[src/rtl/cycle_sequencer.sv]
// Phase scheduler that sequences valve, drain and motor through FILL/WASH/RINSE/SPIN.
// Optional macro CYCLE_SEQUENCER_EXTRA_RINSE_EN doubles the RINSE phase in every program.
module cycle_sequencer #(
    parameter int FILL_T  = 4,
    parameter int WASH_T  = 8,
    parameter int RINSE_T = 6,
    parameter int SPIN_T  = 5,
    parameter int CW      = 4
) (
    input  logic          clk_i,
    input  logic          reset_i,
    input  logic          start_i,
    input  logic          door_closed_i,
    input  logic          pause_btn_i,
    input  logic [1:0]    sel_i,
    output logic [2:0]    phase_o,
    output logic          valve_o,
    output logic          drain_o,
    output logic [1:0]    motor_o,
    output logic          busy_o,
    output logic          done_o,
    output logic [CW-1:0] remaining_o
);

    localparam logic [2:0] S_IDLE  = 3'b000;
    localparam logic [2:0] S_FILL  = 3'b001;
    localparam logic [2:0] S_WASH  = 3'b010;
    localparam logic [2:0] S_RINSE = 3'b011;
    localparam logic [2:0] S_SPIN  = 3'b100;
    localparam logic [2:0] S_DONE  = 3'b101;
    localparam logic [2:0] S_PAUSE = 3'b110;

    localparam logic [1:0] SEL_QUICK = 2'b01;
    localparam logic [1:0] SEL_RINSE = 2'b10;

    localparam int WASH_QT = ((WASH_T >> 1) > 0) ? (WASH_T >> 1) : 1;

    // Reload values are T-1 so that each phase spans exactly T cycles.
    localparam logic [CW-1:0] FILL_L  = CW'(FILL_T - 1);
    localparam logic [CW-1:0] WASH_L  = CW'(WASH_T - 1);
    localparam logic [CW-1:0] WASHQ_L = CW'(WASH_QT - 1);
    localparam logic [CW-1:0] RINSE_L = CW'(RINSE_T - 1);
    localparam logic [CW-1:0] SPIN_L  = CW'(SPIN_T - 1);

    logic [2:0]    state_q, state_d;
    logic [2:0]    saved_q, saved_d;
    logic [CW-1:0] cnt_q, cnt_d;
    logic [1:0]    sel_q, sel_d;
    logic          pause_q;
    logic          pedge;
`ifdef CYCLE_SEQUENCER_EXTRA_RINSE_EN
    logic          flag_q, flag_d;
`endif

    assign pedge = pause_btn_i & ~pause_q;

    always_comb begin
        state_d = state_q;
        saved_d = saved_q;
        cnt_d   = cnt_q;
        sel_d   = sel_q;
`ifdef CYCLE_SEQUENCER_EXTRA_RINSE_EN
        flag_d  = flag_q;
`endif
        case (state_q)
            S_IDLE: begin
                if (start_i && door_closed_i) begin
                    sel_d   = (sel_i == 2'b11) ? 2'b00 : sel_i;
                    state_d = S_FILL;
                    cnt_d   = FILL_L;
                end
            end
            S_FILL, S_WASH, S_RINSE, S_SPIN: begin
                // Door open outranks the button, which outranks expiry; counter is held in PAUSE.
                if (!door_closed_i || pedge) begin
                    saved_d = state_q;
                    state_d = S_PAUSE;
                end else if (cnt_q == '0) begin
                    case (state_q)
                        S_FILL: begin
                            if (sel_q == SEL_RINSE) begin
                                state_d = S_RINSE;
                                cnt_d   = RINSE_L;
                            end else begin
                                state_d = S_WASH;
                                cnt_d   = (sel_q == SEL_QUICK) ? WASHQ_L : WASH_L;
                            end
                        end
                        S_WASH: begin
                            state_d = S_RINSE;
                            cnt_d   = RINSE_L;
                        end
                        S_RINSE: begin
`ifdef CYCLE_SEQUENCER_EXTRA_RINSE_EN
                            if (!flag_q) begin
                                flag_d = 1'b1;
                                cnt_d  = RINSE_L;
                            end else begin
                                flag_d  = 1'b0;
                                state_d = S_SPIN;
                                cnt_d   = SPIN_L;
                            end
`else
                            state_d = S_SPIN;
                            cnt_d   = SPIN_L;
`endif
                        end
                        default: begin
                            state_d = S_DONE;
                            cnt_d   = '0;
                        end
                    endcase
                end else begin
                    cnt_d = cnt_q - CW'(1);
                end
            end
            S_PAUSE: begin
                if (pedge && door_closed_i) begin
                    state_d = saved_q;
                end
            end
            S_DONE: begin
                if (!start_i) begin
                    state_d = S_IDLE;
                end
            end
            default: state_d = S_IDLE;
        endcase
    end

    always_ff @(posedge clk_i) begin
        if (reset_i) begin
            state_q <= S_IDLE;
            saved_q <= S_IDLE;
            cnt_q   <= '0;
            sel_q   <= 2'b00;
            pause_q <= 1'b0;
`ifdef CYCLE_SEQUENCER_EXTRA_RINSE_EN
            flag_q  <= 1'b0;
`endif
        end else begin
            state_q <= state_d;
            saved_q <= saved_d;
            cnt_q   <= cnt_d;
            sel_q   <= sel_d;
            pause_q <= pause_btn_i;
`ifdef CYCLE_SEQUENCER_EXTRA_RINSE_EN
            flag_q  <= flag_d;
`endif
        end
    end

    always_comb begin
        phase_o     = state_q;
        valve_o     = 1'b0;
        drain_o     = 1'b0;
        motor_o     = 2'b00;
        busy_o      = 1'b0;
        done_o      = 1'b0;
        remaining_o = '0;
        case (state_q)
            S_FILL: begin
                valve_o = 1'b1;
                busy_o  = 1'b1;
                remaining_o = cnt_q;
            end
            S_WASH: begin
                motor_o = 2'b01;
                busy_o  = 1'b1;
                remaining_o = cnt_q;
            end
            S_RINSE: begin
                valve_o = 1'b1;
                motor_o = 2'b01;
                busy_o  = 1'b1;
                remaining_o = cnt_q;
            end
            S_SPIN: begin
                drain_o = 1'b1;
                motor_o = 2'b10;
                busy_o  = 1'b1;
                remaining_o = cnt_q;
            end
            S_PAUSE: begin
                busy_o  = 1'b1;
                remaining_o = cnt_q;
            end
            S_DONE:  done_o = 1'b1;
            default: ;
        endcase
    end

endmodule

[config.mk]
export PLATFORM = ihp-sg13g2
export DESIGN_NAME = cycle_sequencer
export DESIGN_NICKNAME = d
export VERILOG_FILES = /design/src/rtl/cycle_sequencer.sv
export SDC_FILE = /design/constraint.sdc
export NUM_CORES = 1
export LEC_CHECK = 0
export BUFFER_PORTS_ARGS = -buffer_cell sg13g2_buf_4
export CAP_MARGIN = 20
export CORE_AREA = 20 20 83 86
export CTS_CLUSTER_DIAMETER = 60
export DETAILED_ROUTE_END_ITERATION = 8
export DIE_AREA = 0 0 103 106
export PLACE_DENSITY = 0.74
export SLEW_MARGIN = 20
export SYNTH_ARGS = -nofsm -noshare
export SYNTH_HDL_FRONTEND = slang
export SYNTH_SLANG_ARGS = --single-unit
[constraint.sdc]
create_clock -name clk_i -period 1.1 [get_ports clk_i]
set_input_delay 0.275 -clock clk_i [delete_from_list [all_inputs] [get_ports clk_i]]
set_output_delay 0.275 -clock clk_i [all_outputs]
set_load 0.05 [all_outputs]
== Yosys cells after proc, flatten, opt, wreduce, memory -nomap -nowiden ==
Cells that the tools add are included.

* Add/sub/neg operators: 1
* Equal/unequal tests: 14
* Mux-type cells: 22
* Bitwise logic cells: 2
* Reductions and logical operators: 15

{| class="wikitable"
|+ Operators with widths
! cell !! count
|-
| $mux W3 || 7
|-
| $mux W4 || 4
|-
| $pmux W3 S4 || 1
|-
| $pmux W4 S3 || 1
|-
| $eq A3 B3 Y1 const B || 3
|-
| $pmux W3 S3 || 1
|-
| $ne A2 B2 Y1 const B || 4
|-
| $pmux W4 S2 || 1
|-
| $eq A3 B2 Y1 const B || 2
|-
| $mux W1 || 5
|-
| $reduce_or A5 Y1 || 1
|-
| $eq A2 B2 Y1 const B || 2
|-
| $logic_not A4 Y1 || 1
|-
| $pmux W2 S2 || 1
|-
| $reduce_and A2 Y1 || 2
|-
| $reduce_and A4 Y1 || 1
|-
| $reduce_or A2 Y1 || 2
|-
| $reduce_or A4 Y1 || 1
|-
| $sub A4 B1 Y4 const B || 1
|-
| $eq A3 B1 Y1 const B || 1
|-
| $logic_not A3 Y1 || 1
|-
| $ne A3 B3 Y1 const B || 1
|-
| $reduce_and A3 Y1 || 1
|-
| $eq A2 B1 Y1 const B || 1
|-
| other kinds (7) || 8
|}

* Flip-flop bits (word level): 13
* Bits of input ports: 7

== Logic depth before layout (Yosys ltp) ==
Gate-level depths: netlist of run 1.

* Depth after elaboration: 7
* Depth in mapped cells: 6
* Mapped depth without buffers: 5

== Worst setup path before layout of run 1 ==
No wires, ideal clock.

* Kind: reg2out
* Start point: register state_q[2], in the netlist phase_o[2]
* End point: output motor_o[1]
* Arrival: 1217 ps
* Path slack: -392 ps
* Stages on the path, launching flop included: 5
* Cells stage by stage: dfrbpq_1 -> buf_1 -> buf_1 -> and2_1 -> buf_1

* Word-level cells in the longest chain between the ends: 3
* Elaborated cells between the ends (all ways): 5
* Classes of those cells: eq/ne (3); mux (1); reduce/logical (1)

{| class="wikitable"
|+ Ends and longest elaborated chain
! what !! RTL line !! source
|-
| start, declared || 45 || <nowiki>logic [2:0] state_q, state_d;</nowiki>
|-
| start signal, assigned || 142 || <nowiki>state_q <= state_d;</nowiki>
|-
| $eq A3 B2 Y1 || 161 || <nowiki>case (state_q)</nowiki>
|-
| $reduce_or A2 Y1 (no line) || n/a ||
|-
| $pmux W2 S2 (*) || 161 ||
|-
| end, declared || 19 || <nowiki>output logic [1:0] motor_o,</nowiki>
|}

Every way passes the cells marked *; elsewhere a longest branch is shown, timed or not.

== Final worst setup path of run 1 ==
* Start point: register state_q[1], in the netlist phase_o[1]
* End point: output motor_o[1]

Same word-level chain as after synthesis.

==> metrics.md, run 1 <==
| Metric | Value |
|---|---|
| Net Sw Power | 0.000768 W |
| Site Rows | 16 |
| Post-route DRC | 0 |
| CP max stage delay | approximately 0.22 ns |
| Register share of total power | between 30 and 40% |
| Vias | 1,016 |
| Overflow after GRT | 0 |
| H-tree depth | 1 |
| Root Driver | buf_2 |
| Crit path required time | 0.82 ns |
| RSZ-0062 raised after global routing | true |
| Mapped cell area | between 1500 and 2000 sq um |
| Sink Count | 13 |
| Slowest-stage cell, CP | dfrbpq_2 |
| Metal4 wire len | 129 um |
| P_int | between 0.001 and 0.0015 W |
| Most frequent cells in the layout | buf_1 (21), o21ai_1 (14), a21oi_1 (14) |
| Critical-path maximum fanout | 6 |
| Final Non-Filler Cells | roughly 190 |
| DP Cell Count | ~170 |
| Hold Crit Class | input pin to flip-flop |
| DRT Pass-1 Iters | 4 |
| Share of post-route cells with drive strength above 1 | 28.1% |
| # hold bufs at CTS | 0 |
| Peak Freq | about 870 MHz |
| Die Width | between 100 and 150 um |
| Tap cells | 0 |
| Max-fanout violation count | 0 |
| Most common cell after layout, fill and taps aside | buf_1 |
| Design Area, Final | 2450 sq um |
| CTS tree | done |
| Syn Inst Count | about 130 |
| Most used cell, CP | buf_8 |
| Die Y | around 110 um |
| Number of global-route vias before repair | between 900 and 1,000 |
| WP buf/inv | 3 |
| Num ports | 20 |
| Clock latency on the worst-skew pair | 0.18 ns |
| Netlist cell types | 24 |
| Gr usage total | under 10% |
| Final period util | 105% |
| Comb pwr share | between 50% and 60% |
| Failing checks | negative setup slack |
| GP Congestion | between 0.4 and 0.5 |
| Clock Skews | 0.0159 ns |
| Metal3 wire len | about 1600 um |
| Cell Chain, Critical Path | buf_1 > buf_8 > nor2_2 > and2_2 > buf_8 |
| Final wirelength | 3570 um |
| Wire length on Metal2 | about 1900 um |
| Largest net degree at the start of global routing | 9 |
| Max Cap Viol | 0 |
| Pwr dens | just under 900 nW/um^2 |
| Fin. Hold Viols | 0 |
| Filler cell count | 198 |
| Net Sw Frac | 35.7% |
| Antenna fix cells | 0 |
| Leakage | 102 nW |
| CP startpoint kind | flip-flop |
| Top Family by Delay on Critical Path | buffers and inverters |
| Via density | 5.49 |
| Routed wire per std cell | approximately 19 um |
| Max-slew violation count | 0 |
| Worst relative slew slack | 94.1% |
| Clock power share | under 10% |
| Final number of setup-violating endpoints | 9 |
| Placed cell area | 2100 sq um |
| Crit. End Element | primary output |
| Yosys reg bits | 13 |
| Initial Util | between 40 and 50% |
| Core Region | roughly 3800 sq um |
| ANT nets after route | 0 |
| Initial antenna violation count | 0 |
| Worst-margin pin slew | 0.149 ns |
| CTS buffer count | 3 |
| Die Footprint | 10,900 sq um |
| Clock transition at path regs | around 0.090 ns |
| Max VDD drop | ~0.0045 V |
| DR iter-0 viols | 65 |
| Final min period | about 1.2 ns |
| Clock buffer depth | 2 |
| Syn. warnings | 1 |
| Arrival time worst endpoint | 0.88 ns |
| Mean area per synthesized cell | roughly 13 sq um |
| PnR worst setup slack | -0.0544 ns |
| DP HPWL | about 2700 um |
| Synthesis-to-finish area growth | 46.3% |
| Port bufs | 19 |
| Nets | 193 |
| Place WS | -0.0318 ns |
| CP Class | flip-flop to primary output |
| Outcome | finished with violations |
| First-pass GRT wire length | 5790 um |
| Register area share after synthesis | a little under two fifths |
cell type report:
type                       instances  area (sq um)  area share (%)
timing repair buffer              51           673            27.5
multi-input combinational         98           971            39.7
sequential                        13           642            26.2
inverter                           6          34.5            1.41
clock inverter                     1          5.44           0.222
tie                               13          94.3            3.85
clock buffer                       3          27.2            1.11
path summary, 6_finish.rpt:
kind                                  from  slack, ns  cells after the start    endpoint
worst min-delay path               reset_i       0.24                      2  saved_q[2]
worst min register to register    sel_q[1]       0.33                      2    sel_q[1]
worst max register to register  phase_o[1]      -0.04                      9    cnt_q[0]
worst max-delay path            phase_o[1]      -0.05                      5  motor_o[1]
power by group through the flow:
stage	Clock (W)	Combinational [W]	Sequential (W)
5_1_grt	0.000185	0.00127	0.000821
2_1_floorplan	0	0.000659	0.000877
4_1_cts	0.000169	0.00102	0.000810
3_5_place_dp	0	0.000926	0.000831
3_3_place_gp	0	0.000914	0.000829
6_report	0.000164	0.00117	0.000813
logic make-up after synthesis:
family / synth area share, %
flops: 38.1
mux: 4.34
other cells: 0.434
compound gates: 19.8
buf+inv: 6.29
simple gates: 31.0
per-layer routing:
| layer | vias to the layer above | track usage (%) | share of wire, % |
|---|---|---|---|
| Metal5 | - | 0 | 0 |
| Metal4 | 0 | 0 | 3.6 |
| Metal3 | 23 | 7.04 | 44 |
| Metal2 | 446 | 12.4 | 52 |
| Metal1 | 547 | - | - |
registers in the layout, indices dropped and copies added (netlist names):
register  count
cnt_q         4
pause_q       1
phase_o       3
saved_q       3
sel_q         2
through the flow:
stage	TNS, ns	util, %	hold WS (ns)	power, W
after floorplan	-0.00814	-	0.278	0.00154
after global placement	0	55.7	0.302	0.00174
after detailed placement	-0.0775	55.7	0.310	0.00176
after CTS	-0.339	59.6	0.235	0.00200
after global routing	-1.26	64.9	0.229	0.00227
final	-0.335	64.9	0.235	0.00215
cell usage after synthesis (all sizes together):
library cell / number / share of area, %
nand4: 2 / 1.3
nand2: 8 / 3.5
nor2: 18 / 8.0
mux2: 4 / 4.3
nor2b: 5 / 2.7
buf: 9 / 4.3
a21o: 1 / 0.76
a21oi: 14 / 7.6
a221oi: 3 / 2.6
and3: 1 / 0.76
inv: 6 / 2.0
and2: 10 / 5.4
a22oi: 2 / 1.3
nand3b: 1 / 0.76
nor3: 6 / 3.3
o21ai: 14 / 7.6
or2: 2 / 1.1
tiehi: 1 / 0.43
dfrbpq: 13 / 38
nand3: 1 / 0.54
nand2b: 4 / 2.2
or3: 2 / 1.5
timing repair:
action                     CTS  global route
pin swaps                    4             8
gates cloned                 0             0
gates resized for setup     13            21
setup buffers                7             9
setup endpoints to repair   12            18
Power figures use the tool's default switching activity.
==> run 2, diff against run 1 <==
Settings changed: CORE_AREA 20 20 83 86 to 25 25 88 91, DIE_AREA 0 0 103 106 to 0 0 113 116, SETUP_SLACK_MARGIN set to 0.3.
==> run 2 against run 1 <==
The flow still finishes with violations (negative setup slack); utilization increased by 0.48 points; clock skew down 0.0084 ns; wire length up 19%; final cell count rose by 3.8%; sequential power about the same; critical endpoint is now phase_o[2]; largest power group unchanged; highest routed layer unchanged.
==> metrics.md, run 2 (synthesis results as in run 1) <==
| Metric | Value |
|---|---|
| DP Cell Count | 165 (unchanged) |
| RSZ-0062 raised after global routing | true |
| Final min period | 1.18 ns (+0.0279 ns) |
| Placed cell area | 2130 sq um (+1.6%) |
| Clock Skews | 0.00755 ns (-0.00838 ns) |
| Site Rows | 17 (+1) |
| CTS buffer count | 3 (unchanged) |
| Initial Util | 41.7% (-2.6 points) |
| Worst-margin pin slew | 0.169 ns (+0.0204 ns) |
| Core Region | 4010 sq um (+6.2%) |
| Critical-path maximum fanout | 5 (-1) |
| Gr usage total | 4.21% (-0.45 points) |
| Design Area, Final | 2620 sq um (+7.0%) |
| Share of post-route cells with drive strength above 1 | 35.4% (+7.3 points) |
| ANT nets after route | 0 (unchanged) |
| GP Congestion | 0.477 (-3.1%) |
| Number of global-route vias before repair | 1,008 (+2.8%) |
| Via density | 5.78 (+5.3%) |
| Synthesis-to-finish area growth | 56.6% |
| Failing checks | negative setup slack |
| Post-route DRC | 0 (unchanged) |
| Final period util | 107% (+2.5 points) |
| Routed wire per std cell | 22.2 um (+15%) |
| Tap cells | 0 (unchanged) |
| CTS tree | done |
| Hold Startpoint | reset_i |
| CP startpoint kind | flip-flop |
| DP HPWL | 2820 um (+6.1%) |
| Largest net degree at the start of global routing | 9 (unchanged) |
| Root Driver | buf_2 |
| Pwr dens | 897 nW/um^2 (+2.2%) |
| Vias | 1,110 (+9.3%) |
| Overflow after GRT | 0 (unchanged) |
| Nets | 200 (+3.6%) |
| Grt Metal2 use | 12.0% (-0.42 points) |
| Leakage | 111 nW (+9.2%) |
| Max VDD drop | 0.00706 V (+59%) |
| Place WS | -0.0479 ns (-0.0161 ns) |
| Port bufs | 19 (unchanged) |
| Metal3 Track Usage GR | 5.46% (-1.6 points) |
| Worst relative slew slack | 93.2% (-0.81 points) |
| Arrival time worst endpoint | 1.26 ns (+0.38 ns) |
| Hold Crit Class | input pin to flip-flop |
| Final wirelength | 4260 um (+19%) |
| Clock buffer depth | 2 (unchanged) |
| Max Cap Viol | 0 (unchanged) |
| Largest register FFs | 4 (unchanged) |
| Fin. Hold Viols | 0 (unchanged) |
| Die Y | 116 um (+9.4%) |
| CP Class | flip-flop to flip-flop |
| DRT Pass-1 Iters | 4 (unchanged) |
| First-pass GRT wire length | 6180 um (+6.8%) |
| Final Hold Slack | 0.241 ns (+0.00567 ns) |
| Top Usage Layer GRT | Metal2 |
| Outcome | finished with violations |
| Sink Count | 13 (unchanged) |
| Die Footprint | 13,100 sq um (+20%) |
| Clock latency on the worst-skew pair | 0.18 ns (about the same) |
| Most frequent cells in the layout | buf_8 (18), buf_1 (18), nor2_1 (14), o21ai_1 (14) |
| PnR worst setup slack | -0.0823 ns (-0.0279 ns) |
| Crit path from | phase_o[1] |
| Initial antenna violation count | 0 (unchanged) |
| Crit. End Element | flip-flop |
| Max-fanout violation count | 0 (unchanged) |
| TNS Setup | -0.778 ns (-0.443 ns) |
| RR Startpoint | phase_o[1] |
| DR iter-0 viols | 73 (+12%) |
| Crit path required time | 1.17 ns (+0.35 ns) |
| Clock transition at path regs | 0.09 ns (about the same) |
| Die Width | 113 um (+9.7%) |
| H-tree depth | 1 (unchanged) |
| Final Non-Filler Cells | 192 (+3.8%) |
| Num ports | 20 (unchanged) |
| Final number of setup-violating endpoints | 14 (+5) |
| Top reg by flops | cnt_q |
| Antenna fix cells | 0 (unchanged) |
| Peak Freq | 846 MHz (-2.4%) |
| Metal4 Use GR | 0.0703% (+0.070 points) |
| Max-slew violation count | 0 (unchanged) |
-- run 2: per-stage QoR --
step	util, %	total power [W]
after global placement	53.2	0.00176
after floorplan	-	0.00156
final	65.3	0.00235
after CTS	61.9	0.00219
after global routing	65.3	0.00247
after detailed placement	53.2	0.00178
-- run 2: area by class of cell --
class,count,area [sq um]
Multi-Input combinational cell,98,991
Tie cell,13,94.3
Inverter,6,39.9
Fill cell,196,1390
Timing Repair Buffer,58,820
Clock buffer,3,27.2
Clock inverter,1,5.44
Sequential cell,13,642
-- run 2: where the power goes --
| group | switching [W] | internal, W |
|---|---|---|
| clock | 0.000107 | 0.0000579 |
| combinational | 0.000687 | 0.000685 |
| sequential | 0.0000516 | 0.000762 |
| total | 0.000845 | 0.00150 |
-- run 2: what timing repair did --
item                                    CTS  global route
pin swaps                                 6             9
hold buffers                              0             0
endpoints found under the setup margin   25            25
setup buffers                            14             9
gates resized for setup                  29            17
-- run 2: critical path: stages, from the launching register on --
cell and delay [ns]:
dfrbpq_2 0.23, buf_4 0.09, buf_8 0.08, buf_2 0.09, buf_1 0.07, nor2_1 0.10, a22oi_1 0.12, nor2_1 0.09
nor2_2 0.06, mux2_1 0.14
-- run 2: final timing paths --
path              slack [ns]  cells after the start         end
hold / removal          0.24                      2     pause_q
setup reg to reg       -0.08                      9  phase_o[2]
setup / recovery       -0.08                      9  phase_o[2]
hold reg to reg         0.32                      2    cnt_q[3]
-- run 2: layer usage --
layer   wire [um]  vias up
Metal3       1590       61
Metal4        351        0
Metal5          0        -
Metal2       2320      490
Metal1          -      559
==> run 3, diff against run 2 <==
Settings changed: CORE_AREA 25 25 88 91 to 18 18 81 84, DIE_AREA 0 0 113 116 to 0 0 99 102.
==> run 3 against run 2 <==
The flow still finishes with violations (negative setup slack); flip-flop and latch count unchanged; via count rose by 2.0%; clock power is essentially flat; clock skew fell by 0.0016 ns; sequential share of layout area fell by 0.40 points; first-iteration DRC count increased by 110%; register-to-register slack better by 0.02 ns; wire length is 1.8% lower; critical path type unchanged; largest power group unchanged.
==> metrics.md, run 3 (synthesis results as in run 1) <==
| Metric | Value |
|---|---|
| Outcome | finished with violations |
| Failing checks | negative setup slack |
| Number of global-route vias before repair | 1,023 (+1.5%) |
| CTS tree | done |
| Die Width | 99 um (-12%) |
| Routed wire per std cell | 21.6 um (-2.8%) |
| Site Rows | 17 (unchanged) |
| Via density | 5.84 (+0.93%) |
| Overflow after GRT | 0 (unchanged) |
| Hold Startpoint | reset_i |
| H-tree depth | 1 (unchanged) |
| Max-slew violation count | 0 (unchanged) |
| Fin. Hold Viols | 0 (unchanged) |
| Worst-margin pin slew | 0.181 ns (+0.0117 ns) |
| Area occupied by multi-input gates | 1010 sq um (+1.8%) |
| Place WS | -0.0118 ns (+0.0362 ns) |
| Root Driver | buf_2 |
| Peak Freq | 863 MHz (+2.0%) |
| Max VDD drop | 0.00799 V (+13%) |
| CP startpoint kind | flip-flop |
| Initial Util | 41.7% (unchanged) |
| R2R setup slack | -0.06 ns (+0.02 ns) |
| GP Congestion | 0.470 (-1.4%) |
| Hold Crit Class | input pin to flip-flop |
| Critical-path maximum fanout | 4 (-1) |
| Clock transition at path regs | 0.09 ns (about the same) |
| FF+latch area | 642 sq um (unchanged) |
| Share of post-route cells with drive strength above 1 | 36.1% (+0.67 points) |
| WHS Endpoint | pause_q |
| Antenna fix cells | 0 (unchanged) |
| First-pass GRT wire length | 6380 um (+3.2%) |
| Min-Delay Path Depth | 2 (unchanged) |
| DRT Pass-1 Iters | 4 (unchanged) |
| Core Region | 4010 sq um (unchanged) |
| Final Hold Slack | 0.235 ns (-0.00570 ns) |
| Initial antenna violation count | 0 (unchanged) |
| Filler cell count | 204 (+4.1%) |
| Vias | 1,132 (+2.0%) |
| Most frequent cells in the layout | buf_8 (20), buf_1 (20), o21ai_1 (14), buf_2 (13), tiehi (13) |
| Worst Reg2Reg Path Length in Cells | 8 (-1) |
| Cell Chain, Critical Path | buf_8 > buf_1 > o21ai_1 > nand4_1 > o21ai_1 > buf_1 > nor2_2 > mux2_1 |
| Final core utilization | 66.4% (+1.1 points) |
| RSZ-0062 raised after global routing | true |
| Leakage | 108 nW (-3.3%) |
| Sink Count | 13 (unchanged) |
| Final number of setup-violating endpoints | 11 (-3) |
| CP max stage delay | 0.23 ns (about the same) |
| Pwr dens | 875 nW/um^2 (-2.5%) |
| Final period util | 105% (-2.1 points) |
| Slowest-stage cell, CP | dfrbpq_2 |
| Tap cells | 0 (unchanged) |
| Nets | 202 (+1.0%) |
| Num ports | 20 (unchanged) |
| Post-route DRC | 0 (unchanged) |
| ANT nets after route | 0 (unchanged) |
| Crit path required time | 1.17 ns (about the same) |
| CTS buffer count | 3 (unchanged) |
| Worst relative slew slack | 92.8% (-0.47 points) |
| Clock latency on the worst-skew pair | 0.18 ns (about the same) |
| Largest register FFs | 4 (unchanged) |
| Top reg by flops | cnt_q |
| Clock buffer depth | 2 (unchanged) |
| Largest net degree at the start of global routing | 9 (unchanged) |
| RR Startpoint | phase_o[2] |
| Clock Skews | 0.00595 ns (-0.00160 ns) |
| Die Footprint | 10,100 sq um (-23%) |
| Final wirelength | 4180 um (-1.8%) |
| CP Class | flip-flop to flip-flop |
| Gr usage total | 5.64% (+1.4 points) |
| Max-fanout violation count | 0 (unchanged) |
| Port bufs | 19 (unchanged) |
| Max Cap Viol | 0 (unchanged) |
| Die Y | 102 um (-12%) |
| DP HPWL | 2760 um (-2.0%) |
| Final min period | 1.16 ns (-0.0236 ns) |
| PnR worst setup slack | -0.0587 ns (+0.0236 ns) |
| DR iter-0 viols | 152 (+110%) |
| Worst r2r dst | phase_o[1] |
| Synthesis-to-finish area growth | 59.2% |
| Arrival time worst endpoint | 1.23 ns (-0.03 ns) |
| Crit. End Element | flip-flop |
[run 3: how the worst max path moves through the flow]
stage / start / to / cells past startpoint
finish: phase_o[2] / phase_o[1] / 8
global route: phase_o[1] / phase_o[0] / 7
CTS: phase_o[0] / remaining_o[1] / 4
detailed placement: phase_o[0] / phase_o[0] / 6
global placement: pause_btn_i / cnt_q[0] / 7
floorplan: phase_o[2] / remaining_o[0] / 3
[run 3: timing repair]
item / CTS / global route
gates resized for setup: 41 / 13
pin swaps: 12 / 8
gates cloned: 0 / 0
endpoints found under the setup margin: 25 / 25
setup buffers: 18 / 5
hold buffers: 0 / 0
[run 3: worst max-delay path, delay by kind of cell, from the launching register on]
kind	cells	cell delay, ns
buffers and inverters	3	0.26
DFF	1	0.23
AOI/OAI and AO/OA	2	0.22
and+or+nand+nor	2	0.21
muxes	1	0.13
[run 3: layer usage]
layer   track usage [%]  vias up  wire length, um
Metal3             7.43       45             1610
Metal1                -      565                -
Metal4                0        0              190
Metal2             16.0      522             2380
Metal5                0        -                0
[run 3: report_power, final]
part           internal [W]  total (W)  switching [W]
clock             0.0000580   0.000168       0.000110
combinational      0.000677    0.00135       0.000673
sequential         0.000761   0.000811      0.0000498
[run 3: per-stage QoR]
stage	instances	TNS [ns]	total power, W	area [sq um]
6_report	194	-0.437	0.00233	2660
5_1_grt	194	-1.54	0.00245	2660
4_1_cts	189	-0.261	0.00223	2550
3_5_place_dp	167	-0.0141	0.00179	2150
3_3_place_gp	167	0	0.00177	2150
2_1_floorplan	139	-0.00217	0.00156	1880
[run 3: cell type report]
class	count	share of cell area [%]
clock buffer	3	1.02
clock inverter	1	0.204
inverter	6	1.23
multi-input combinational	98	37.9
sequential	13	24.1
tie	13	3.54
timing repair buffer	60	32.0
